**config.mk**
```make
export PLATFORM = ihp-sg13g2
export DESIGN_NAME = rom_read_arbiter
export DESIGN_NICKNAME = d
export VERILOG_FILES = /design/src/rtl/rom_read_arbiter.sv
export SDC_FILE = /design/constraint.sdc
export NUM_CORES = 1
export LEC_CHECK = 0
export ABC_AREA = 1
export ABC_CLOCK_PERIOD_IN_PS = 2900
export BUFFER_PORTS_ARGS = -buffer_cell sg13g2_buf_2
export CORE_ASPECT_RATIO = 1.75
export CORE_MARGIN = 22
export CORE_UTILIZATION = 40
export CTS_CLUSTER_DIAMETER = 30
export DETAILED_ROUTE_END_ITERATION = 7
export PLACE_DENSITY = 0.63
export SETUP_SLACK_MARGIN = 0.1
export SYNTH_ARGS = -nofsm -noshare
export SYNTH_HDL_FRONTEND = slang
export SYNTH_SLANG_ARGS = --single-unit
```
**constraint.sdc**
```tcl
create_clock -name clk -period 2.9 [get_ports clk]
set_clock_uncertainty 0.15 [all_clocks]
set_input_delay 0.58 -clock clk [delete_from_list [all_inputs] [get_ports clk]]
set_output_delay 0.58 -clock clk [all_outputs]
set_load 0.05 [all_outputs]
```
**src/rtl/rom_read_arbiter.sv**
```systemverilog
// Two-requester burst reader for a synchronous ROM with one-cycle read latency.
// Define ROM_ARB_RR_EN for round-robin arbitration; otherwise requester 0 has fixed priority.
module rom_read_arbiter #(
    parameter int ADDR_W = 16,
    parameter int DATA_W = 8,
    parameter int DEPTH  = 1024
) (
    input  logic              clk,
    input  logic              rst_n,
    input  logic [1:0]        req_i,
    input  logic [ADDR_W-1:0] base0_i,
    input  logic [ADDR_W-1:0] base1_i,
    input  logic [7:0]        len0_i,
    input  logic [7:0]        len1_i,
    output logic [1:0]        gnt_o,
    output logic [1:0]        rvalid_o,
    output logic [DATA_W-1:0] rdata_o,
    output logic [1:0]        done_o,
    output logic              busy_o,
    output logic [ADDR_W-1:0] rom_addr_o,
    input  logic [DATA_W-1:0] rom_data_i
);

    typedef enum logic [1:0] {
        IDLE  = 2'd0,
        BURST = 2'd1,
        DRAIN = 2'd2
    } state_t;

    localparam logic [ADDR_W-1:0] LAST_ADDR = ADDR_W'(DEPTH - 1);
    localparam logic [ADDR_W:0]   DEPTH_W   = (ADDR_W+1)'(DEPTH);

    state_t            state_q;
    logic              owner_q;
    logic [ADDR_W-1:0] cnt_q;
    logic [ADDR_W-1:0] addr_q;
    logic [8:0]        rem_q;
    logic              issue_q;
    logic [1:0]        gnt_q;
    logic [1:0]        rvalid_q;
    logic [1:0]        done_q;
    logic              busy_q;

    logic              win;
    logic [1:0]        win_oh;
    logic [1:0]        owner_oh;
    logic [ADDR_W-1:0] base_sel;
    logic [7:0]        len_sel;
    logic [ADDR_W-1:0] start_addr;
    logic [ADDR_W-1:0] cnt_inc;
    logic [8:0]        rem_load;

`ifdef ROM_ARB_RR_EN
    logic ptr_q;

    // Only a tie consults the pointer; a lone request always wins.
    always_comb win = (&req_i) ? ptr_q : ~req_i[0];
`else
    always_comb win = ~req_i[0];
`endif

    always_comb begin
        base_sel   = win ? base1_i : base0_i;
        len_sel    = win ? len1_i : len0_i;
        start_addr = ADDR_W'({1'b0, base_sel} % DEPTH_W);
        rem_load   = (len_sel == 8'd0) ? 9'd256 : {1'b0, len_sel};
        cnt_inc    = (cnt_q == LAST_ADDR) ? '0 : cnt_q + ADDR_W'(1);
    end

    for (genvar gi = 0; gi < 2; gi++) begin : g_onehot
        assign win_oh[gi]   = (win == 1'(gi));
        assign owner_oh[gi] = (owner_q == 1'(gi));
    end

    // rem_q counts addresses still to issue; data follows each issue by one cycle.
    always_ff @(posedge clk or negedge rst_n) begin
        if (!rst_n) begin
            state_q  <= IDLE;
            owner_q  <= 1'b0;
            cnt_q    <= '0;
            addr_q   <= '0;
            rem_q    <= '0;
            issue_q  <= 1'b0;
            gnt_q    <= 2'b00;
            rvalid_q <= 2'b00;
            done_q   <= 2'b00;
            busy_q   <= 1'b0;
`ifdef ROM_ARB_RR_EN
            ptr_q    <= 1'b0;
`endif
        end else begin
            gnt_q    <= 2'b00;
            done_q   <= 2'b00;
            issue_q  <= 1'b0;
            rvalid_q <= issue_q ? owner_oh : 2'b00;
            case (state_q)
                IDLE: begin
                    if (|req_i) begin
                        owner_q <= win;
                        gnt_q   <= win_oh;
                        cnt_q   <= start_addr;
                        rem_q   <= rem_load;
                        busy_q  <= 1'b1;
                        state_q <= BURST;
`ifdef ROM_ARB_RR_EN
                        ptr_q   <= ~win;
`endif
                    end
                end
                BURST: begin
                    if (rem_q != 9'd0) begin
                        addr_q  <= cnt_q;
                        cnt_q   <= cnt_inc;
                        rem_q   <= rem_q - 9'd1;
                        issue_q <= 1'b1;
                    end else begin
                        done_q  <= owner_oh;
                        state_q <= DRAIN;
                    end
                end
                DRAIN: begin
                    busy_q  <= 1'b0;
                    state_q <= IDLE;
                end
                default: begin
                    busy_q  <= 1'b0;
                    state_q <= IDLE;
                end
            endcase
        end
    end

    assign gnt_o      = gnt_q;
    assign rvalid_o   = rvalid_q;
    assign done_o     = done_q;
    assign busy_o     = busy_q;
    assign rom_addr_o = addr_q;
    assign rdata_o    = (|rvalid_q) ? rom_data_i : '0;

endmodule

```
Word-level counts from Yosys, hierarchy flattened
Index checks and enable logic that the tools add are counted.
- register bits: 52
- input port bits: 60
- output and inout port bits: 31
- word-level logic and storage cells: 54
- add/subtract/negate cells: 2
- equal/unequal tests: 5
- mux-type cells: 23
- bitwise gates (word level): 3
- reductions and logical operators: 11
- operator list (kind ; number):
    two-way mux 16 bit ; 3
    one-hot mux 16 bit (2 select lines) ; 1
    two-way mux 9 bit ; 3
    one-hot mux 9 bit (2 select lines) ; 1
    adder 16 x 1 -> 16 bit, second input constant ; 1
    == test 16 x 10 -> 1 bit, second input constant ; 1
    two-way mux 8 bit ; 2
    two-way mux 2 bit ; 7
    two-way mux 10 bit ; 1
    nonzero test 9 bit ; 1
    subtractor 9 x 1 -> 9 bit, second input constant ; 1
    logical NOT 8 bit ; 1
    AND reduction 2 bit ; 4
    != test 2 bit, second input constant ; 3
    one-hot mux 2 bit (2 select lines) ; 1
    OR reduction 2 bit ; 2
    two-way mux 1 bit ; 3
    NOT 1 bit ; 3
    AND reduction 3 bit ; 1
    == test 2 x 1 -> 1 bit, second input constant ; 1
    logical NOT 2 bit ; 1
    one-hot mux 1 bit (2 select lines) ; 1
    nonzero test 2 bit ; 1

Logic depth before layout (Yosys ltp)
Gate-level depths: netlist of the first run.
- depth after elaboration: 5
- mapped depth: 11
- mapped depth without buffers: 10

Least setup slack after synthesis of the first run
Ideal clock, no wire load.
- path kind: input-to-reg
- start: input req_i[0]
- end: register cnt_q[14]
- library setup time: 0.120 ns
- arrival time: 1.501 ns
- slack: 1.129 ns
- cell stages on the path: 10
- path buffers: 2
- path through: buf_2 > inv_1 > o21ai_1 > a21oi_2 > buf_8 > nor2_2 > nand2_2 > nor3_1 > nor2_1 > nor2_1
- cells in the longest elaborated chain, start to end: 3
- RTL lines (element ; line ; text):
    start, declared ; 10 ; input logic [1:0] req_i,
    OR reduction 2 bit ; 98 ; if (|req_i) begin
    != test 2 bit (no source line) ; n/a ;
    AND reduction 3 bit (no source line) ; n/a ;
    end signal, assigned ; 101 ; cnt_q <= start_addr;
    end signal, assigned ; 113 ; cnt_q <= cnt_inc;
    end, declared ; 35 ; logic [ADDR_W-1:0] cnt_q;
No other way between the ends.
A chain may end at the register's enable or synchronous reset.

Worst setup path in the final report of the first run
- start: register rem_q[0]
- end: register rem_q[1]
- cells in the longest elaborated chain, start to end: 3
- RTL lines (element ; line ; text):
    start, declared ; 37 ; logic [8:0] rem_q;
    start signal, assigned ; 102 ; rem_q <= rem_load;
    start signal, assigned ; 114 ; rem_q <= rem_q - 9'd1;
    subtractor 9 x 1 -> 9 bit or nonzero test 9 bit (tied branches) ; 114, 111 ;
    two-way mux 9 bit or != test 2 bit (tied branches) ; n/a ;
    one-hot mux 9 bit (2 select lines) or AND reduction 3 bit (tied branches) ; n/a ;
Several ways; a longest one is shown, not always the timed one. The select of a mux whose other input is x is not followed.

==> results of run 1 <==
-- metal layers --
layer / vias to the layer above / share of wire / global-route usage
Metal4: 0 / 0.0052 / 0
Metal1: 1291 / - / -
Metal2: 1054 / 0.57 / 0.1567
Metal3: 17 / 0.43 / 0.08390
Metal5: - / 0 / 0
-- cells in the final DEF (no fill, tap or decap) --
cell type	n
buf_8	9
nor3_2	3
a21oi_2	1
buf_1	23
nand2_1	34
nand4_1	5
inv_1	41
dfrbpq_1	52
nor2b_1	12
inv_2	1
a21oi_1	28
nor2_2	3
nor4_1	1
nand2_2	1
nand3_1	5
o21ai_1	56
a22oi_1	4
mux2_1	5
nand2b_1	10
nor2_1	35
nor3_1	7
xnor2_1	2
buf_2	81
-- state kept, by name, summed over array words and instances (netlist names) --
register / cells
cnt_q: 16
rom_addr_o: 16
rem_q: 9
done_o: 2
gnt_o: 2
rvalid_o: 2
state_q: 2
busy_o: 1
issue_q: 1
owner_q: 1
-- worst max-delay path: cells and delay by family (launching register included) --
kind	cells	cell delay (ns)
buffers and inverters	2	0.35
and+or+nand+nor	4	0.84
muxes	1	0.19
AOI/OAI and AO/OA	1	0.24
DFF	1	0.21
-- where the power goes --
group | internal (mW) | total (mW) | switching (mW)
Combinational | 0.307 | 0.919 | 0.612
Clock | 0.232 | 0.403 | 0.171
Sequential | 1.32 | 1.40 | 0.0819
Total | 1.86 | 2.72 | 0.865
-- through the flow --
stage          cell area (um^2)  hold slack [ns]  worst slack (ns)
2_1_floorplan              4790          0.09411             1.129
3_3_place_gp               5565          0.09770            0.7823
3_5_place_dp               5565           0.1060            0.8068
4_1_cts                    5799           0.1150            0.8283
5_1_grt                    5799           0.1359            0.6957
6_report                   5799           0.1170            0.8031
-- cell type report --
type	count	area (um^2)	share of cell area
Sequential cell	52	2547	0.4393
Multi-Input combinational cell	212	1907	0.3288
Inverter	38	208.7	0.03598
Clock inverter	4	21.77	0.003755
Timing Repair Buffer	104	901.8	0.1555
Clock buffer	9	212.3	0.03661
-- kinds of logic (layout without fill, tap and decap cells) --
| group | count (synthesis) | in the layout |
|---|---|---|
| and+or+nand+nor | 116 | 116 |
| AOI/OAI and AO/OA | 89 | 89 |
| DFF | 52 | 52 |
| buffers and inverters | 52 | 155 |
| muxes | 5 | 5 |
| xor gates and xnor gates | 2 | 2 |
-- worst max path at each step --
stage,endpoint,slack (ns),depth (start not counted)
floorplan,cnt_q[14],1.13,10
global placement,cnt_q[14],0.78,9
detailed placement,rem_q[3],0.81,8
CTS,rem_q[1],0.83,8
global route,rom_addr_o[2],0.70,10
finish,rem_q[1],0.80,8
==> results.md, run 1 <==
- Critical path origin: rem_q[0]
- Buffers on Ports: 78
- Cts-stage hold buffer count: 0
- Area Growth Syn to Fin: 21.06%
- Worst skew pair latency: 0.18 ns
- GP Congestion: 0.5859
- Final WL: 9956 um
- Max Cap Viol: 0
- Syn Area/Cell: 15.16 um^2
- Post-CTS Setup Inserts: 0
- Min-delay worst type: flop to flop
- Post-DR wirelength/cell: 23.76 um
- Hold Crit Start: issue_q
- Initial antenna violation count: 0
- Critical path class: flop to flop
- CP startpoint kind: flop
- Hpwl dp: 8192 um
- Synth area leaders: dfrbpq_1 53%, o21ai_1 11%, nor2_1 5.3%, a21oi_1 5.3%, nand2_1 5.2%
- Vias/cell: 5.637
- Metal4 WL post-DR: 52 um
- Initial Utilization: 0.4039
- Worst slew pin tran: 0.3994 ns
- GRT Util Overall: 0.05808
- Fmax: 0.4769 GHz
- Simple-Gate Fraction of Synth Area: 0.2019
- CTS max path bufs: 2
- Compound-Gate Fraction of Synth Area: 0.1712
- WP data required: 2.81 ns
- Reg-to-reg slack, setup: 0.80 ns
- YS warnings: 1
- Core Region: 11,860 um^2
- PostCTS Resize Cnt: 0
- Final Non-Filler Cells: 419
- Die X: 126.7 um
- Largest family of logic cells by synthesized area: simple AND/OR/NAND/NOR gates
- Peak supply drop: 0.002648 V
- Net Count, Synth: 376
- # IOs: 91
- Vias: 2,362
- Crit path arrival time: 2.01 ns
- Max-fanout violation count: 0
- Final Util: 0.4890
- Synth top area share: 0.5318
- Most frequent cell after synthesis: o21ai_1
- Placed cells: 406
- CP Capture Type: flop
- Clock buffer count from CTS: 9
- CTS clk-pin slew, worst paths: 0.03 ns
- Setup_tns: 0 ns
- Root buf cell: buf_8
- Share of layout cells above drive strength 1: 0.2363
- Synth cell types: 23
- Worst r2r src: rem_q[0]
- Pwr/cell area: 469.6 nW/um^2
- Crit path max fanout: 8
- ANT nets after route: 0
- CTS tree: done
- Leak: 402.8 nW
- Layout Nets: 477
- Clock Sinks: 52
- Well Taps: 0
- Global-route wire length before repair: 15,090 um
- Wl on Metal2: 5650 um
- Commonest cells post-synth: 56 x o21ai_1, 52 x dfrbpq_1, 37 x inv_1
- Starting DRT DRC Count: 138
- Syn Std Cell Area: 4790 um^2
- # DRC: 0
- First-pass iteration count of the detailed router: 4
- Filler Cells Inserted: 730
- Antenna Cells: 0
- Final period util: 0.7231
- Worst R2R End: rem_q[1]
- Critical-path cell list: nor2_2, nand4_1, nor3_2, nand3_1, a21oi_2, buf_2, buf_1, mux2_1
- Vias in the first global route: 2,303
- Cells on worst reg2reg path: 8
- Seq/Total Area, Yosys: 0.5318
- Max incr delay on CP: 0.29 ns
- Die ar.: 23,920 um^2
- Worst slew margin: 0.8407
- Synth Flop Type: dfrbpq_1
- Total grt overflow: 0
- Endpoint, Worst Hold: rvalid_o[1]
- Critical Path Slowest Stage Cell: nand3_1
- WL Metal3: 4253 um
- Hold Vio Cnt, Final: 0
- Outcome: complete, no violations
- Xor and xnor area share after synthesis: 0.006061
- Rows: 38
- Tmin final: 2.097 ns
- Number of setup violations in the final report: 0
- Die span in y: 188.8 um
- #FFs+latches synth: 52
- Mux cell area share after synthesis: 0.01894
- Max-slew violations: 0
- Syn Inst Count: 316
- Largest net degree at the start of global routing: 9
- Hold Path Cell Cnt: 2
- Synth area leader: dfrbpq_1
- Tot Pwr: 2.723 mW
- CTS H-tree lvls: 3
- RSZ-0062 raised after global routing: false
Note: power is estimated with default switching activity, not from simulation.
==> run 2: changes to the inputs <==
Settings changed: ABC_CLOCK_PERIOD_IN_PS 2900 to 1800, PLACE_DENSITY 0.63 to 0.66.
Clock period 2.9 ns to 1.8 ns, I/O delays scaled along.
==> results.md, run 2 (same netlist as run 1, synthesis figures left out) <==
- Outcome: complete, no violations
- Die X: 126.7 um (unchanged)
- Min-delay worst type: flop to flop
- Crit path arrival time: 1.51 ns (-0.50 ns)
- Worst slew pin tran: 0.3291 ns (-0.07030 ns)
- Final Non-Filler Cells: 440 (+5.0%)
- Tot Pwr: 4.455 mW (+64%)
- Largest net degree at the start of global routing: 9 (unchanged)
- Peak supply drop: 0.004147 V (+57%)
- Worst slew margin: 0.8688 (+0.02804)
- Post-DR wirelength/cell: 23.23 um (-2.2%)
- Final period util: 0.8881 (+0.1650)
- Worst skew pair latency: 0.18 ns (about the same)
- Crit path max fanout: 8 (unchanged)
- Placement Setup Slack: 0.1448 ns (-0.6620 ns)
- Setup_tns: 0 ns (unchanged)
- Well Taps: 0 (unchanged)
- # IOs: 91 (unchanged)
- Vias: 2,433 (+3.0%)
- Leak: 391.6 nW (-2.8%)
- Buffers on Ports: 78 (unchanged)
- CTS clk-pin slew, worst paths: 0.03 ns (about the same)
- CTS max path bufs: 2 (unchanged)
- First-pass iteration count of the detailed router: 4 (unchanged)
- Starting DRT DRC Count: 100 (-28%)
- Vias in the first global route: 2,453 (+6.5%)
- Placed cells: 418 (+3.0%)
- Clock Sinks: 52 (unchanged)
- Commonest non-fill, non-tap cells in the layout: 85 x buf_2, 56 x o21ai_1, 51 x dfrbpq_1
- ANT nets after route: 0 (unchanged)
- Cts-stage hold buffer count: 0 (unchanged)
- Tmin final: 1.599 ns (-0.4983 ns)
- Global-route wire length before repair: 15,700 um (+4.0%)
- GRT Util Overall: 0.06097 (+0.002893)
- Hold Vio Cnt, Final: 0 (unchanged)
- Fmax: 0.6256 GHz (+31%)
- Area Growth Syn to Fin: 25.00%
- Max-slew violations: 0 (unchanged)
- Antenna Cells: 0 (unchanged)
- Vias/cell: 5.530 (-1.9%)
- Rows: 38 (unchanged)
- Die ar.: 23,920 um^2 (unchanged)
- Initial Utilization: 0.4039 (unchanged)
- Hpwl dp: 8427 um (+2.9%)
- Max-fanout violation count: 0 (unchanged)
- Clock buffer count from CTS: 9 (unchanged)
- Critical path class: flop to flop
- Initial antenna violation count: 0 (unchanged)
- Die span in y: 188.8 um (unchanged)
- Max Cap Viol: 0 (unchanged)
- WP data required: 1.71 ns (-1.10 ns)
- Root buf cell: buf_8
- Number of setup violations in the final report: 0 (unchanged)
- Layout Nets: 498 (+4.4%)
- CTS H-tree lvls: 3 (unchanged)
- Reg-to-reg slack, setup: 0.20 ns (-0.60 ns)
- Total grt overflow: 0 (unchanged)
- Hold_ws: 0.1132 ns (-0.003817 ns)
- CP Capture Type: flop
- Share of layout cells above drive strength 1: 0.2477 (+0.01145)
- Commonest non-fill, non-tap cell in the layout: buf_2
- Core Region: 11,860 um^2 (unchanged)
- Final WL: 10,220 um (+2.7%)
- Pwr/cell area: 744.0 nW/um^2 (+58%)
- CP startpoint kind: flop
- # DRC: 0 (unchanged)
- GP Congestion: 0.5719 (-2.4%)
- CTS tree: done
- Worst setup margin: 0.2015 ns (-0.6017 ns)
- RSZ-0062 raised after global routing: true
-- run 2: changes by cell type in the layout (fill, tap and decap cells not counted), sizes merged --
| cell | previous run | this run |
|---|---|---|
| buf | 113 | 134 |
-- run 2: metal layers --
metal   wire (um)  global-route usage  vias to the layer above
Metal1          -                   -                     1335
Metal2       6280              0.1762                     1055
Metal3       3708             0.07909                       43
Metal4        231                   0                        0
Metal5          0                   0                        -
-- run 2: final cells by class --
cell class / instances / area [um^2]
Sequential cell: 52 / 2549
Inverter: 38 / 210.5
Multi-Input combinational cell: 212 / 1918
Clock inverter: 4 / 21.77
Fill cell: 734 / 5871
Timing Repair Buffer: 125 / 1076
Clock buffer: 9 / 212.3
-- run 2: power breakdown --
part	internal, mW	switching, mW
sequential	2.13	0.135
combinational	0.541	1.00
clock	0.374	0.274
total	3.04	1.41
-- run 2: final timing paths --
path | end | depth (start not counted) | start
max | rem_q[1] | 8 | rem_q[0]
min in group asynchronous | gnt_o[0] | 1 | rst_n
min | rvalid_o[1] | 2 | issue_q
min reg2reg | rvalid_o[1] | 2 | issue_q
max in group asynchronous | rom_addr_o[2] | 3 | rst_n
max reg2reg | rem_q[1] | 8 | rem_q[0]
-- run 2: stage by stage --
step	utilization	cell area, um^2
final	0.5049	5988
after global routing	0.5049	5988
after CTS	0.4977	5902
after detailed placement	0.4780	5668
after global placement	0.4780	5668
after floorplan	-	4790
-- run 2: repair_timing --
item	in CTS	in global routing
endpoints found under the setup margin	0	19
setup buffers	0	9
endpoints found under the hold margin	0	0
resized for setup	0	6
-- run 2: critical path: stages (launching register included) --
cell	delay [ns]
dfrbpq_1	0.21
nor2_2	0.11
nand4_1	0.17
nor3_2	0.13
nand3_1	0.17
a21oi_2	0.13
buf_2	0.12
buf_2	0.13
mux2_1	0.17
